--- config.mk ---
export PLATFORM = ihp-sg13g2
export DESIGN_NAME = tomasulo_dispatch
export DESIGN_NICKNAME = d
export VERILOG_FILES = /design/src/rtl/tomasulo_pkg.sv /design/src/rtl/tomasulo_dispatch_tag_alloc.sv /design/src/rtl/tomasulo_dispatch.sv
export SDC_FILE = /design/constraint.sdc
export NUM_CORES = 1
export LEC_CHECK = 0
export BUFFER_PORTS_ARGS = -buffer_cell sg13g2_buf_2
export CORE_UTILIZATION = 47
export DETAILED_ROUTE_END_ITERATION = 10
export HOLD_SLACK_MARGIN = 0.03
export PLACE_DENSITY = 0.66
export SETUP_SLACK_MARGIN = 0.4
export SYNTH_ARGS = -nofsm -noshare
export SYNTH_HDL_FRONTEND = slang
export SYNTH_SLANG_ARGS = --single-unit
export TNS_END_PERCENT = 5
--- constraint.sdc ---
create_clock -name clk -period 2.4 [get_ports clk]
set_clock_uncertainty 0.2 [all_clocks]
set_input_delay 0.12 -clock clk [delete_from_list [all_inputs] [get_ports clk]]
set_output_delay 0.12 -clock clk [all_outputs]
set_load 0.02 [all_outputs]
--- src/rtl/tomasulo_pkg.sv ---
// Shared types for the tomasulo dispatch/rename stage and its neighbours.
// Latency: n/a (types, constants and operand-packing helpers only).
// Backpressure: n/a.
package tomasulo_pkg;

  localparam int WORD_W  = 32;
  localparam int TAG_W   = 3;
  localparam int ROBID_W = 4;
  localparam int IMM_W   = 16;
  localparam int REG_W   = 3;   // wide enough for the largest supported NREG (8)

  typedef logic [WORD_W-1:0]  word_t;
  typedef logic [TAG_W-1:0]   tag_t;
  typedef logic [ROBID_W-1:0] robid_t;
  typedef logic [IMM_W-1:0]   imm_t;
  typedef logic [REG_W-1:0]   reg_t;

  typedef enum logic [2:0] {
    OP_ADD = 3'd0,
    OP_SUB = 3'd1,
    OP_AND = 3'd2,
    OP_OR  = 3'd3,
    OP_XOR = 3'd4,
    OP_LD  = 3'd5,
    OP_ST  = 3'd6,
    OP_NOP = 3'd7
  } opcode_t;

  // A waiting operand carries its producer tag in the low bits of the word slot.
  typedef struct packed {
    logic [WORD_W-TAG_W-1:0] pad;
    tag_t                    tag;
  } tagref_t;

  typedef union packed {
    word_t   w;
    tagref_t t;
  } oprand_u_t;

  typedef struct packed {
    logic      busy;
    oprand_u_t u;
  } oprand_t;

  typedef struct packed {
    opcode_t         opcode;
    robid_t          robid;
    tag_t            tag;
    oprand_t [1:0]   oprand;
    imm_t            imm;
  } dispatch_t;

  typedef struct packed {
    logic  vld;
    tag_t  tag;
    word_t wdata;
  } cdb_t;

  typedef struct packed {
    opcode_t      opcode;
    reg_t         dst;
    reg_t [1:0]   src;
    imm_t         imm;
  } inst_t;

  typedef struct packed {
    logic  busy;
    tag_t  tag;
    word_t data;
  } regstat_t;

  function automatic oprand_t mk_val(input word_t w);
    oprand_t o;
    o.busy = 1'b0;
    o.u.w  = w;
    return o;
  endfunction

  function automatic oprand_t mk_tag(input tag_t t);
    oprand_t o;
    o.busy    = 1'b1;
    o.u.t.pad = '0;
    o.u.t.tag = t;
    return o;
  endfunction

endpackage

--- src/rtl/tomasulo_dispatch_tag_alloc.sv ---
// Rename-tag free list: lowest-index allocate, CDB-driven release.
// Latency: allocation is combinational; a released tag becomes visible next cycle.
// Backpressure: avail=0 when every tag is in flight; caller must not alloc then.
// Ports: clk/rst (sync, active-high); alloc consumes alloc_tag; rel/rel_tag return a tag.
module tomasulo_tag_alloc
  import tomasulo_pkg::*;
#(
  parameter int NTAG = 8
) (
  input  logic clk,
  input  logic rst,
  input  logic alloc,
  input  logic rel,
  input  tag_t rel_tag,
  output logic avail,
  output tag_t alloc_tag
);

  logic [NTAG-1:0] free_r;

  // Scan from the top so the last write leaves the lowest free index.
  always_comb begin
    avail     = 1'b0;
    alloc_tag = '0;
    for (int i = NTAG - 1; i >= 0; i--) begin
      if (free_r[i]) begin
        avail     = 1'b1;
        alloc_tag = tag_t'(i);
      end
    end
  end

  // The released tag is in flight, hence never equal to alloc_tag: the two
  // updates touch different bits.
  always_ff @(posedge clk) begin
    if (rst) begin
      free_r <= '1;
    end else begin
      if (alloc) free_r[alloc_tag] <= 1'b0;
      if (rel)   free_r[rel_tag]   <= 1'b1;
    end
  end

endmodule

--- src/rtl/tomasulo_dispatch.sv ---
// Dispatch/rename stage feeding the reservation station; snoops the CDB.
// Latency: 1 cycle from accepted ins to dis_vld_r/dis_r.
// Backpressure: ins_accept drops on rob_full, zero RS credits, empty tag pool or bypass stall.
// Ports: clk/rst (sync, active-high); ins_vld/ins/ins_accept front-end handshake;
//   rob_full; rs_iss_vld_r returns one RS credit; cdb_r broadcast; dis_vld_r/dis_r to RS.
// Option: TOMASULO_DISPATCH_CDB_BYPASS_EN enables same-cycle CDB-to-source bypass;
//   without it an instruction whose source matches the live broadcast waits one cycle.
module tomasulo_dispatch
  import tomasulo_pkg::*;
#(
  parameter int NREG = 8,
  parameter int NTAG = 8,
  parameter int RS_N = 4
) (
  input  logic      clk,
  input  logic      rst,
  input  logic      ins_vld,
  input  inst_t     ins,
  output logic      ins_accept,
  input  logic      rob_full,
  input  logic      rs_iss_vld_r,
  input  cdb_t      cdb_r,
  output logic      dis_vld_r,
  output dispatch_t dis_r
);

  localparam int CRED_W = $clog2(RS_N + 1);

  regstat_t          rf [NREG];
  logic [CRED_W-1:0] credits;
  robid_t            robid;
  logic              tag_avail;
  tag_t              new_tag;
  logic              bypass_stall;
  logic [1:0]        cdb_hit;
  oprand_t [1:0]     opr;

  tomasulo_tag_alloc #(.NTAG(NTAG)) u_tag_alloc (
    .clk       (clk),
    .rst       (rst),
    .alloc     (ins_accept),
    .rel       (cdb_r.vld),
    .rel_tag   (cdb_r.tag),
    .avail     (tag_avail),
    .alloc_tag (new_tag)
  );

  // Operands read the mapping as it stands before this instruction's own
  // rename, so src == dst naturally returns the previous value/tag.
  always_comb begin
    bypass_stall = 1'b0;
    cdb_hit      = '0;
    opr          = '0;
    for (int o = 0; o < 2; o++) begin
      cdb_hit[o] = rf[ins.src[o]].busy & cdb_r.vld & (rf[ins.src[o]].tag == cdb_r.tag);
      if (!rf[ins.src[o]].busy) begin
        opr[o] = mk_val(rf[ins.src[o]].data);
`ifdef TOMASULO_DISPATCH_CDB_BYPASS_EN
      end else if (cdb_hit[o]) begin
        opr[o] = mk_val(cdb_r.wdata);
`endif
      end else begin
        opr[o] = mk_tag(rf[ins.src[o]].tag);
      end
    end
`ifndef TOMASULO_DISPATCH_CDB_BYPASS_EN
    // The RS would miss this broadcast; wait until the writeback lands.
    bypass_stall = |cdb_hit;
`endif
  end

  assign ins_accept = ins_vld & ~rob_full & (credits != '0) & tag_avail & ~bypass_stall;

  // CDB writeback first, then rename: a same-cycle rename of the same
  // register overrides busy/tag while the data field still takes wdata.
  always_ff @(posedge clk) begin
    if (rst) begin
      for (int r = 0; r < NREG; r++) rf[r] <= '0;
    end else begin
      for (int r = 0; r < NREG; r++) begin
        if (cdb_r.vld && rf[r].busy && (rf[r].tag == cdb_r.tag)) begin
          rf[r].data <= cdb_r.wdata;
          rf[r].busy <= 1'b0;
        end
        if (ins_accept && (ins.dst == reg_t'(r))) begin
          rf[r].busy <= 1'b1;
          rf[r].tag  <= new_tag;
        end
      end
    end
  end

  // Credits mirror free RS slots, covering the RS full flag's pipeline lag.
  always_ff @(posedge clk) begin
    if (rst) begin
      credits <= CRED_W'(RS_N);
    end else begin
      case ({ins_accept, rs_iss_vld_r})
        2'b10:   credits <= credits - CRED_W'(1);
        2'b01: begin
          assert (credits != CRED_W'(RS_N));
          if (credits != CRED_W'(RS_N)) credits <= credits + CRED_W'(1);
        end
        default: ;
      endcase
    end
  end

  always_ff @(posedge clk) begin
    if (rst) begin
      robid     <= '0;
      dis_vld_r <= 1'b0;
    end else begin
      dis_vld_r <= ins_accept;
      if (ins_accept) robid <= robid + robid_t'(1);
    end
  end

  // Payload register is deliberately left out of reset.
  always_ff @(posedge clk) begin
    if (!rst && ins_accept) begin
      dis_r.opcode <= ins.opcode;
      dis_r.robid  <= robid;
      dis_r.tag    <= new_tag;
      dis_r.oprand <= opr;
      dis_r.imm    <= ins.imm;
    end
  end

endmodule

# Word-level counts from Yosys, hierarchy flattened
# Memories as Yosys holds them, arrays and structs flattened.
# Cells that the tools add are included.
[word_totals]
reg_bits = 108
latch_bits = 0
ramBits = 288
mem_bits_ro = 0
in_bits = 69
out_inout_bits = 94
word_cells = 230
mem_count = 1
[mem_list]
columns = ["name", "words", "word_bits", "read_ports", "rd_ports_with_merged_regs", "wr", "line", "text"]
rows = [
  ["rf", 8, 36, 10, 0, 8, "tomasulo_dispatch.sv:29", "regstat_t rf [NREG];"],
]
[op_classes]
add_sub_neg = 3
multipliers = 0
div_mod_pow = 0
order_cmp = 4
eq_ne = 21
n_shift = 0
mux = 109
n_bitwise = 45
reduce_logical = 33
[op_table]
columns = ["op", "n"]
rows = [
  ["$mux W32", 8],
  ["$mux W1", 76],
  ["$mux W33", 2],
  ["$mux W3", 17],
  ["$or A1 B1 Y1", 32],
  ["$eq A3 B3 Y1", 10],
  ["$logic_and A1 B1 Y1", 27],
  ["$mux W8", 3],
  ["$eq A3 B3 Y1 const B", 4],
  ["$and A1 B1 Y1", 8],
  ["$and A8 B8 Y8", 1],
  ["$lt A3 B4 Y1 const B", 2],
  ["$not A8 Y8", 1],
  ["$or A8 B8 Y8", 1],
  ["$demux W1 S3", 2],
  ["$eq A3 B2 Y1 const B", 2],
  ["$ge A3 B1 Y1 const B", 2],
  ["$pmux W3 S2", 1],
  ["$add A4 B1 Y4 const B", 1],
  ["$add A3 B1 Y3 const B", 1],
  ["$eq A3 B1 Y1 const B", 1],
  ["$logic_not A3 Y1", 1],
  ["$ne A3 B3 Y1 const B", 1],
  ["$reduce_bool A3 Y1", 1],
  ["9 further kinds", 10],
]

# Longest topological paths before layout
# Gate-level depths: netlist of the first run.
[depth]
depth_word = 18
ltp_mapped = 15
depth_no_buf = 8

# Modules after synthesis
# A second synthesis of the first run with hierarchy kept.
[hier_totals]
hier_cells = 2060
area_unflattened_um2 = 39633.7
[modules_own_cells]
columns = ["mod", "instances", "cells_per_inst", "area_each_um2", "seq_area_each_um2"]
rows = [
  ["tomasulo_dispatch", 1, 1996, 38733.8, 19007.7],
  ["tomasulo_tag_alloc", 1, 64, 899.9, 391.9],
]

# Least setup slack after synthesis of the first run
# No wires, ideal clock.
[synth_timing]
kind = "input to register"
start = "input port ins[19] (netlist bit)"
end = "register dis_r[48] (netlist bit)"
setup_time_ns = 0.122
arrival_ns = 1.558
required_time_ns = 2.078
path_slack_ns = 0.519
path_stages = 15
n_path_buf = 8
cell_sequence = "buf_8 buf_16 mux2_1 mux4_1 buf_8 and2_1 nand4_1 buf_8 nand3_1 buf_8 nor2_2 buf_8 buf_16 buf_16 mux2_1"
[synth_via]
elab_chain_len = 7
elab_cells_between_ends = 8
cone_classes = "eq/ne (1); bitwise (4); reduce/logical (2); memory (1)"
[synth_rtl]
columns = ["item", "line", "text"]
rows = [
  ["start, declared", "tomasulo_dispatch.sv:18", "input inst_t ins,"],
  ["$mem_v2 Z8 W36 (*)", "n/a", ""],
  ["$eq A3 B3 Y1 / $and A1 B1 Y1 (equally long branches)", "tomasulo_dispatch.sv:55", "cdb_hit[o] = rf[ins.src[o]].busy & cdb_r.vld & (rf[ins.src[o]].tag == cdb_r.tag);"],
  ["$and A1 B1 Y1 (*)", "tomasulo_dispatch.sv:55", ""],
  ["$reduce_or A2 Y1 (*)", "tomasulo_dispatch.sv:68", "bypass_stall = |cdb_hit;"],
  ["$not A1 Y1 (*)", "tomasulo_dispatch.sv:72", "assign ins_accept = ins_vld & ~rob_full & (credits != '0) & tag_avail & ~bypass_stall;"],
  ["$and A1 B1 Y1 (*)", "tomasulo_dispatch.sv:72", ""],
  ["$logic_and A1 B1 Y1 (*)", "tomasulo_dispatch.sv:121", "if (!rst && ins_accept) begin"],
  ["end, declared", "tomasulo_dispatch.sv:24", "output dispatch_t dis_r"],
]
# Every way passes the cells marked *; elsewhere a longest branch is shown, timed or not.
# A chain may end at the register's enable or synchronous reset.

==> metrics.md, run 1 <==
| Metric | Value |
|---|---|
| Worst setup EP type | register |
| Total power | 16.1 mW |
| Status | finished, final reports clean |
| DP Worst Slack | 129 ps |
| IO Pins | 163 |
| # Taps | 0 |
| Setup_tns | 0 ps |
| Share of cells above drive strength 1 | 0.110 |
| Flops & latches, synth | 396 |
| Sequential share of power | 0.565 |
| Post-route DRC | 0 |
| Final min period | 1930 ps |
| Fin Hold WS | 102 ps |
| Clk buf depth | 3 |
| CTS root buf | buf_16 |
| Hold Vio Cnt, Final | 0 |
| Final WS setup | 470 ps |
| Syn avg cell area | 19.0 um^2 |
| Crit share post-route | 0.804 |
| Initial DRT Pass Iterations | 4 |
| DR WL Metal3 | 35.9 mm |
| Synth cell types | 30 |
| Slew @ Worst Pin | 592 ps |
| Clock Power Share | 0.369 |
| CP Max Fanout | 8 |
| Synth top area cells | dfrbpq_1 (49%), mux4_1 (13%), nand2_1 (7.3%), nand2b_1 (6.0%), mux2_1 (5.9%) |
| PwrDens | 335 mW/mm^2 |
| DR vias/cell | 5.83 |
| Cell Area, Placed | 0.0438 mm^2 |
| Type of the worst setup path | register to register |
| First-pass GRT wire length | 125 mm |
| Min-delay worst type | input pin to register |
| P&R area growth vs syn | 21.5% |
| DRT antenna net count | 0 |
| Initial Utilization | 0.476 |
| Pint | 13.6 mW |
| Post-route insts no fill | 2818 |
| Placed cells | 2684 |
| Antenna violations before repair | 0 |
| Drt wl/cell | 28.9 um |
| Switching share of power | 0.157 |
| Peak VDD IR | 21.1 mV |
| Core area | 0.0832 mm^2 |
| Slew headroom | 0.764 |
| Pins Over Slew Limit | 0 |
| CTS tree | built |
| LEAKAGE | 2490 nW |
| I/O Buffers | 162 |
| Reg clk slew, reported paths | 30 ps |
| Metal2 wire length | 43.9 mm |
| Width of the chip | 325 um |
| Final setup violation count | 0 |
| Unrepaired setup endpoints after global routing | true |
| Max-Cap Viols | 0 |
| Largest area contributor in the netlist | dfrbpq_1 |
| Final net count | 2882 |
| Vias in the first global route | 17200 |
| Peak Freq | 518 MHz |
| Max-fanout violation count | 0 |
| Die area | 0.106 mm^2 |
| DR vias | 16400 |
| Net Sw Power | 2.54 mW |
| WL final | 81.4 mm |
| Worst skew pair latency | 290 ps |
| Std cell rows | 76 |
| YS warnings | 1 |
| Worst EP arrival | 1900 ps |
| Global-route usage over all layers | 0.0988 |
| Antenna cells | 0 |
| Number of CTS-inserted buffers | 59 |
| WP data required | 2370 ps |
| H-tree depth | 3 |
| Metal4 wire length | 1.62 mm |
| Syn Inst Count | 2086 |
| Top FF cell, synth | dfrbpq_1 |
| Comb power frac | 0.066 |
| Most frequent cells after synthesis | nand2_1 (400), dfrbpq_1 (396), nand2b_1 (261) |
| Top-count cell post-synth | nand2_1 |
| Largest net degree at the start of global routing | 9 |
| Clock tree sinks | 396 |
| Detailed Route Iter0 Violations | 785 |
| Die height | 325 um |
| Cell Area, Synth | 0.0395 mm^2 |
| Synth top area share | 0.491 |
| GRT Residual Overflow | 0 |
| Hpwl dp | 62.2 mm |
| GP Congestion | 0.496 |
| Register area share after synthesis | 0.491 |
| CP Launch Type | register |
| Final core utilization | 0.578 |
| Layout Cell Area excl Fill | 0.0480 mm^2 |
-- cells in the final DEF, fill, tap and decap left out --
master / count
a21oi_1: 158
a21oi_2: 1
a221oi_1: 2
and2_1: 4
and4_1: 3
buf_1: 224
buf_16: 65
buf_2: 194
buf_4: 9
buf_8: 13
dfrbpq_1: 373
dfrbpq_2: 23
dlygate4sd2_1: 1
dlygate4sd3_1: 60
inv_1: 12
inv_4: 2
mux2_1: 129
mux4_1: 140
nand2_1: 400
nand2b_1: 261
nand3_1: 9
nand3b_1: 1
nand4_1: 14
nor2_1: 10
nor2_2: 1
nor2b_1: 30
nor3_1: 19
nor3_2: 1
nor4_1: 2
o21ai_1: 214
or2_1: 11
or3_1: 4
tiehi: 396
xnor2_1: 16
xor2_1: 16
-- logic make-up (layout without fill, tap and decap cells) --
kind of cell,Yosys count,count (layout),synth area share
AOI/OAI and AO/OA,375,375,0.0863
xor gates and xnor gates,32,32,0.0117
buffers and inverters,243,580,0.0575
DFF,396,396,0.491
muxes,269,269,0.194
other,1,396,0.000184
and+or+nand+nor,770,770,0.160
-- final timing paths --
| kind | from | cells past startpoint | end | slack (ps) |
|---|---|---|---|---|
| hold / removal | rob_full | 6 | robid[1]$_SDFFE_PP0P_ | 100 |
| setup reg to reg | rf[7][32]$_DFFE_PP_ | 11 | dis_r[44]$_SDFFCE_PP0P_ | 470 |
| hold reg to reg | rf[1][11]$_SDFFCE_PN0P_ | 2 | rf[1][11]$_SDFFCE_PN0P_ | 110 |
| setup / recovery | rf[7][32]$_DFFE_PP_ | 11 | dis_r[44]$_SDFFCE_PP0P_ | 470 |
-- worst max-delay path, cell delays in order (launching register included) --
cell and delay, ps:
dfrbpq_2 210, mux4_1 200, mux2_1 140, xnor2_1 100
nand4_1 60, buf_2 100, nand3_1 160, nor2_2 120
buf_8 120, buf_4 130, buf_2 110, mux2_1 170
-- final cells by class --
type	count	area (um^2)
multi-input cells	1446	17900
repair buffers	501	4820
clock inverters	1	10.9
flip-flops and latches	396	19400
clock buffers	65	2950
tie cells	396	2870
fillers	4282	35100
inverters	13	76.2
-- power by group through the flow --
stage | clock network (mW) | registers [mW] | logic, mW
after floorplan | 0 | 9.20 | 0.731
after global placement | 0 | 9.16 | 0.968
after detailed placement | 0 | 9.17 | 0.976
after CTS | 6.01 | 9.10 | 1.04
after global routing | 6.25 | 9.10 | 1.13
final | 5.95 | 9.10 | 1.06
-- flip-flops by register name, indices dropped and copies added (netlist names) --
signal / count
rf: 288
credits: 3
u_tag_alloc.free_r: 8
dis_r: 92
robid: 4
dis_vld_r: 1
-- per-layer routing --
layer / global-route usage / up-vias / share of wire
Metal1: - / 8673 / -
Metal2: 0.246 / 7524 / 0.54
Metal3: 0.157 / 239 / 0.44
Metal4: 0.000401 / 4 / 0.020
Metal5: 0 / - / 0.00014
-- what timing repair did --
item | CTS | global route
endpoints found under the setup margin | 71 | 107
hold buffers | 61 | 0
endpoints found under the hold margin | 299 | 0
setup buffers | 4 | 3
pin swaps | 3 | 4
gates cloned | 0 | 0
resized for setup | 4 | 59
No activity file was read; power rests on OpenSTA's default activity.
==> run 2: changes to the inputs <==
--- a/config.mk
+++ b/config.mk
@@ -9,7 +9,7 @@
 export CORE_UTILIZATION = 47
 export DETAILED_ROUTE_END_ITERATION = 10
 export HOLD_SLACK_MARGIN = 0.03
-export PLACE_DENSITY = 0.66
+export PLACE_DENSITY = 0.69
 export SETUP_SLACK_MARGIN = 0.4
 export SYNTH_ARGS = -nofsm -noshare
 export SYNTH_HDL_FRONTEND = slang
==> constraint.sdc (replaced) <==
create_clock -name clk -period 1.7 [get_ports clk]
set_clock_uncertainty 0.2 [all_clocks]
set_input_delay 0.085 -clock clk [delete_from_list [all_inputs] [get_ports clk]]
set_output_delay 0.085 -clock clk [all_outputs]
set_load 0.02 [all_outputs]
==> metrics.md, run 2 (synthesis gave the netlist of run 1 again) <==
| Metric | Value |
|---|---|
| Status | complete, but fails checks |
| Failing checks | negative setup slack |
| DR vias | 17300 (+5.2%) |
| Peak Freq | 535 MHz (+3.3%) |
| CP Max Fanout | 7 (-1) |
| Initial Utilization | 0.476 (unchanged) |
| First-pass GRT wire length | 128 mm (+2.1%) |
| LEAKAGE | 2350 nW (-5.5%) |
| Clk buf depth | 3 (unchanged) |
| Comb power frac | 0.072 (+0.006) |
| Worst flop-to-flop path startpoint | rf[1][34]$_SDFFCE_PN0P_ |
| Commonest non-fill, non-tap cell in the layout | tiehi |
| Core area | 0.0832 mm^2 (unchanged) |
| Hold Vio Cnt, Final | 0 (unchanged) |
| H-tree depth | 3 (unchanged) |
| GP Congestion | 0.505 (+1.8%) |
| Slew headroom | 0.837 (+0.0731) |
| Drt wl/cell | 29.7 um (+2.7%) |
| Worst skew pair latency | 290 ps (about the same) |
| Largest net degree at the start of global routing | 9 (unchanged) |
| I/O Buffers | 162 (unchanged) |
| RR Endpoint | rf[1][34]$_SDFFCE_PN0P_ |
| Slew @ Worst Pin | 408 ps (-183 ps) |
| Largest register FFs | 288 (unchanged) |
| GRT Residual Overflow | 0 (unchanged) |
| Reg with most FFs | rf |
| Fill cells | 3989 (-6.8%) |
| Crit share post-route | 1.10 (+0.295) |
| CP Launch Type | register |
| Vias in the first global route | 17500 (+1.9%) |
| WP data required | 1660 ps (-710 ps) |
| CTS root buf | buf_16 |
| Number of CTS-inserted buffers | 59 (unchanged) |
| Unrepaired setup endpoints after global routing | true |
| Pint | 19.2 mW (+42%) |
| Cell Area, Placed | 0.0452 mm^2 (+3.1%) |
| Clock tree sinks | 396 (unchanged) |
| Type of the worst setup path | register to register |
| WL final | 86.2 mm (+5.9%) |
| Min-delay worst type | input pin to register |
| Global-route usage over all layers | 0.102 (+0.00275) |
| Share of cells above drive strength 1 | 0.217 (+0.107) |
| Antenna cells | 0 (unchanged) |
| Switching share of power | 0.159 (+0.00206) |
| PwrDens | 438 mW/mm^2 (+31%) |
| Hpwl dp | 63.5 mm (+2.1%) |
| Biggest regs | rf (288), dis_r (92), u_tag_alloc.free_r (8) |
| Peak VDD IR | 20.9 mV (-1.1%) |
| DP Worst Slack | -243 ps (-372 ps) |
| Net Sw Power | 3.65 mW (+44%) |
| Post-route DRC | 0 (unchanged) |
| Worst setup EP type | register |
| Layout Cell Area excl Fill | 0.0522 mm^2 (+8.8%) |
| DR vias/cell | 5.96 (+2.1%) |
| Worst Hold Launch | rst |
| Final WS setup | -168 ps (-638 ps) |
| CTS tree | built |
| DRT antenna net count | 0 (unchanged) |
| Hold Path Cell Cnt | 4 (-2) |
| Reg2reg path depth | 12 (+1) |
| Commonest non-fill, non-tap cells in the layout | tiehi (396), dfrbpq_1 (376), nand2_1 (263) |
| P&R area growth vs syn | 32.1% |
| Clock Power Share | 0.368 (about the same) |
| Hold Path End | rf[0][32]$_SDFFCE_PN0P_ |
| Final net count | 2968 (+3.0%) |
| Pins Over Slew Limit | 0 (unchanged) |
| # Taps | 0 (unchanged) |
| R2R setup slack | -170 ps (-640 ps) |
| Width of the chip | 325 um (unchanged) |
| IO Pins | 163 (unchanged) |
| Die area | 0.106 mm^2 (unchanged) |
| Reg clk slew, reported paths | 30 ps (about the same) |
| Worst EP arrival | 1830 ps (-70 ps) |
| Initial DRT Pass Iterations | 5 (+1) |
| Std cell rows | 76 (unchanged) |
| Final min period | 1870 ps (-61.6 ps) |
| Die height | 325 um (unchanged) |
| Max-Cap Viols | 0 (unchanged) |
| Detailed Route Iter0 Violations | 924 (+18%) |
| Antenna violations before repair | 0 (unchanged) |
| Sequential share of power | 0.561 (-0.004) |
| Max-fanout violation count | 0 (unchanged) |
| Final setup violation count | 123 (+123) |
## run 2: power groups by stage
stage          Sequential (mW)  Combinational [mW]  Clock, mW
2_1_floorplan             13.0                1.03          0
3_3_place_gp              12.9                1.42          0
3_5_place_dp              12.9                1.44          0
4_1_cts                   12.8                1.56       8.47
5_1_grt                   12.8                1.74       8.84
6_report                  12.8                1.65       8.42
## run 2: timing repair
| item | CTS | global route |
|---|---|---|
| pin swaps | 12 | 59 |
| setup buffers | 13 | 8 |
| endpoints found under the hold margin | 299 | 0 |
| gates resized for setup | 55 | 377 |
| hold buffers | 58 | 0 |
| setup endpoints to repair | 394 | 395 |
## run 2: critical path: stages (launching register included)
cell	delay, ps
dfrbpq_2	210
mux2_1	130
mux4_1	210
xnor2_1	80
nand4_1	170
buf_1	110
buf_2	80
buf_8	80
buf_8	70
nand4_1	40
buf_2	110
mux2_1	170
nor2b_1	90
## run 2: how the worst max path moves through the flow
stage	startpoint	slack [ps]	depth (start not counted)	end
after floorplan	rf[7][35]$_SDFFCE_PP0P_	-140	14	dis_r[48]$_DFFE_PP_
after global placement	ins[18]	-210	8	dis_r[46]$_SDFFCE_PP0P_
after detailed placement	ins[19]	-240	12	dis_r[9]$_DFFE_PP_
after CTS	rf[7][32]$_DFFE_PP_	-100	12	rf[1][33]$_SDFFCE_PN0P_
after global routing	rf[1][34]$_SDFFCE_PN0P_	-230	12	rf[1][34]$_SDFFCE_PN0P_
final	rf[1][34]$_SDFFCE_PN0P_	-170	12	rf[1][34]$_SDFFCE_PN0P_
## run 2: cell type report
type                            count  area, um^2  share of cell area
Multi-Input combinational cell   1446       18700               0.358
Clock inverter                      1        10.9            0.000208
Inverter                           13        76.2             0.00146
Tie cell                          396        2870              0.0550
Clock buffer                       65        2950              0.0564
Sequential cell                   396       19400               0.372
Timing Repair Buffer              587        8190               0.157
## run 2: stage by stage
stage / util / TNS, ps / std cells / hold WS, ps / total power, mW
after floorplan: - / -10770 / 2481 / 14.1 / 14.0
after global placement: 0.543 / -20320 / 2759 / 73.9 / 14.4
after detailed placement: 0.543 / -25510 / 2759 / 74.8 / 14.4
after CTS: 0.596 / -5550 / 2896 / 43.0 / 22.9
after global routing: 0.628 / -15930 / 2904 / 62.8 / 23.4
final: 0.628 / -6460 / 2904 / 90.6 / 22.9
## run 2: layer usage
| metal | vias up | wire, um | track usage |
|---|---|---|---|
| Metal5 | - | 20 | 0 |
| Metal4 | 4 | 2880 | 0.00157 |
| Metal3 | 453 | 36700 | 0.160 |
| Metal2 | 7974 | 46600 | 0.254 |
| Metal1 | 8872 | - | - |
==> run 3: changes to the inputs <==
--- a/config.mk
+++ b/config.mk
@@ -7,6 +7,7 @@
 export LEC_CHECK = 0
 export BUFFER_PORTS_ARGS = -buffer_cell sg13g2_buf_2
 export CORE_UTILIZATION = 47
+export CTS_BUF_LIST = sg13g2_buf_8
 export DETAILED_ROUTE_END_ITERATION = 10
 export HOLD_SLACK_MARGIN = 0.03
 export PLACE_DENSITY = 0.69
==> metrics.md, run 3 (synthesis gave the netlist of run 1 again) <==
| Metric | Value |
|---|---|
| Die height | 325 um (unchanged) |
| Final net count | 2968 (unchanged) |
| WL final | 86.7 mm (+0.59%) |
| Type of the worst setup path | register to register |
| Width of the chip | 325 um (unchanged) |
| Setup_tns | -8150 ps (-1690 ps) |
| Post-route DRC | 0 (unchanged) |
| RR Endpoint | rf[2][32]$_SDFFCE_PN0P_ |
| Max-fanout violation count | 0 (unchanged) |
| Initial DRT Pass Iterations | 5 (unchanged) |
| Antenna violations before repair | 0 (unchanged) |
| CTS tree | built |
| Placed cells | 2759 (unchanged) |
| Largest net degree at the start of global routing | 9 (unchanged) |
| Global-route usage over all layers | 0.104 (+0.00196) |
| Max-Cap Viols | 0 (unchanged) |
| H-tree depth | 3 (unchanged) |
| # Taps | 0 (unchanged) |
| Commonest non-fill, non-tap cells in the layout | tiehi (396), dfrbpq_1 (373), nand2b_1 (261) |
| DR vias | 17200 (-0.68%) |
| GRT Residual Overflow | 0 (unchanged) |
| Final WS setup | -180 ps (-11.9 ps) |
| Post-route insts no fill | 2905 (+0.034%) |
| LEAKAGE | 2350 nW (-0.20%) |
| Clk buf depth | 3 (unchanged) |
| Pins Over Slew Limit | 0 (unchanged) |
| CTS root buf | buf_8 |
| Crit share post-route | 1.11 (+0.00699) |
| Drt wl/cell | 29.9 um (+0.55%) |
| IO Pins | 163 (unchanged) |
| CP Max Fanout | 5 (-2) |
| Hold Path End | rf[4][31]$_SDFFCE_PN0P_ |
| Slew @ Worst Pin | 401 ps (-7.14 ps) |
| Antenna cells | 0 (unchanged) |
| Failing checks | negative setup slack |
| Hold Vio Cnt, Final | 0 (unchanged) |
| Peak Freq | 532 MHz (-0.63%) |
| Min-delay worst type | input pin to register |
| Worst Hold Launch | rst |
| Clock tree sinks | 396 (unchanged) |
| Largest register FFs | 288 (unchanged) |
| Final setup violation count | 123 (unchanged) |
| Total power | 19.7 mW (-14%) |
| Worst skew pair latency | 340 ps (+50 ps) |
| Hold Path Cell Cnt | 7 (+3) |
| Core area | 0.0832 mm^2 (unchanged) |
| I/O Buffers | 162 (unchanged) |
| Die area | 0.106 mm^2 (unchanged) |
| Initial Utilization | 0.476 (unchanged) |
| Unrepaired setup endpoints after global routing | true |
| First-pass GRT wire length | 130 mm (+1.9%) |
| Detailed Route Iter0 Violations | 840 (-9.1%) |
| DP Worst Slack | -243 ps (unchanged) |
| DRT antenna net count | 0 (unchanged) |
| P&R area growth vs syn | 31.3% |
| Peak VDD IR | 13.7 mV (-34%) |
| Reg clk slew, reported paths | 40 ps (about the same) |
| CP Launch Type | register |
| Number of CTS-inserted buffers | 59 (unchanged) |
| DR vias/cell | 5.92 (-0.71%) |
| Worst flop-to-flop path startpoint | rf[4][33]$_SDFFCE_PN0P_ |
| Slew headroom | 0.840 (+0.00285) |
| Reg2reg path depth | 13 (+1) |
| Status | complete, but fails checks |
| Layout Cell Area excl Fill | 0.0519 mm^2 (-0.65%) |
| GP Congestion | 0.505 (unchanged) |
| Final core utilization | 0.624 (-0.00408) |
| WP data required | 1700 ps (+40 ps) |
| Std cell rows | 76 (unchanged) |
| Fin Hold WS | 98.2 ps (+7.59 ps) |
| Commonest non-fill, non-tap cell in the layout | tiehi |
| Share of cells above drive strength 1 | 0.264 (+0.0467) |
| Reg with most FFs | rf |
| Vias in the first global route | 17700 (+0.72%) |
| R2R setup slack | -180 ps (about the same) |
| Hpwl dp | 63.5 mm (unchanged) |
| Biggest regs | rf (288), dis_r (92), u_tag_alloc.free_r (8) |
| PwrDens | 380 mW/mm^2 (-13%) |
| Worst setup EP type | register |
| Cell Area, Placed | 0.0452 mm^2 (unchanged) |
| Final min period | 1880 ps (+11.9 ps) |
| Worst EP arrival | 1880 ps (+50 ps) |
## run 3: changes by cell type in the layout (fill, tap and decap cells not counted), moves of 3 or more
cell,delta
buf_1,-5
buf_16,-45
buf_8,+55
nand2_2,+114
dfrbpq_2,+3
a21oi_1,-14
dfrbpq_1,-3
a21oi_2,+14
nand2_1,-114
## run 3: repair_timing
item | CTS | global route
pin swaps | 50 | 81
setup endpoints to repair | 395 | 395
hold buffers | 58 | 0
gates resized for setup | 440 | 157
hold endpoints to repair | 312 | 0
setup buffers | 11 | 10
## run 3: final cells by class
type | instances | area (um^2)
clock inverters | 1 | 5.44
inverters | 13 | 76.2
flip-flops and latches | 396 | 19400
repair buffers | 587 | 8750
clock buffers | 66 | 1560
fillers | 4041 | 31200
tie cells | 396 | 2870
multi-input cells | 1446 | 19200
## run 3: worst max-delay path by stage
stage,slack [ps],to,startpoint
after floorplan,-140,dis_r[48]$_DFFE_PP_,rf[7][35]$_SDFFCE_PP0P_
after global placement,-210,dis_r[46]$_SDFFCE_PP0P_,ins[18]
final,-180,rf[2][32]$_SDFFCE_PN0P_,rf[4][33]$_SDFFCE_PN0P_
after global routing,-230,rf[2][32]$_SDFFCE_PN0P_,rf[6][33]$_DFFE_PP_
after detailed placement,-240,dis_r[9]$_DFFE_PP_,ins[19]
after CTS,-130,ins_accept,rf[5][35]$_DFFE_PP_
## run 3: routing by layer
layer	vias to the layer above	global-route usage	wire length, um
Metal1	8863	-	-
Metal2	7927	0.262	47400
Metal3	396	0.161	37000
Metal4	0	0.00128	2300
Metal5	-	0	0
## run 3: power by group
group          internal [mW]  switching [mW]
logic                  0.897           0.752
registers               12.7          0.0545
clock network           2.85            2.39
total                   16.5            3.20
## run 3: critical path: stages (launching register included)
cell and delay (ps):
dfrbpq_2 200, mux2_1 120, mux4_1 230, xnor2_1 110, nand4_1 70, buf_1 80
buf_2 80, buf_8 80, buf_2 80, nand4_1 100, buf_4 120, buf_8 80
or2_1 110, a21oi_1 90
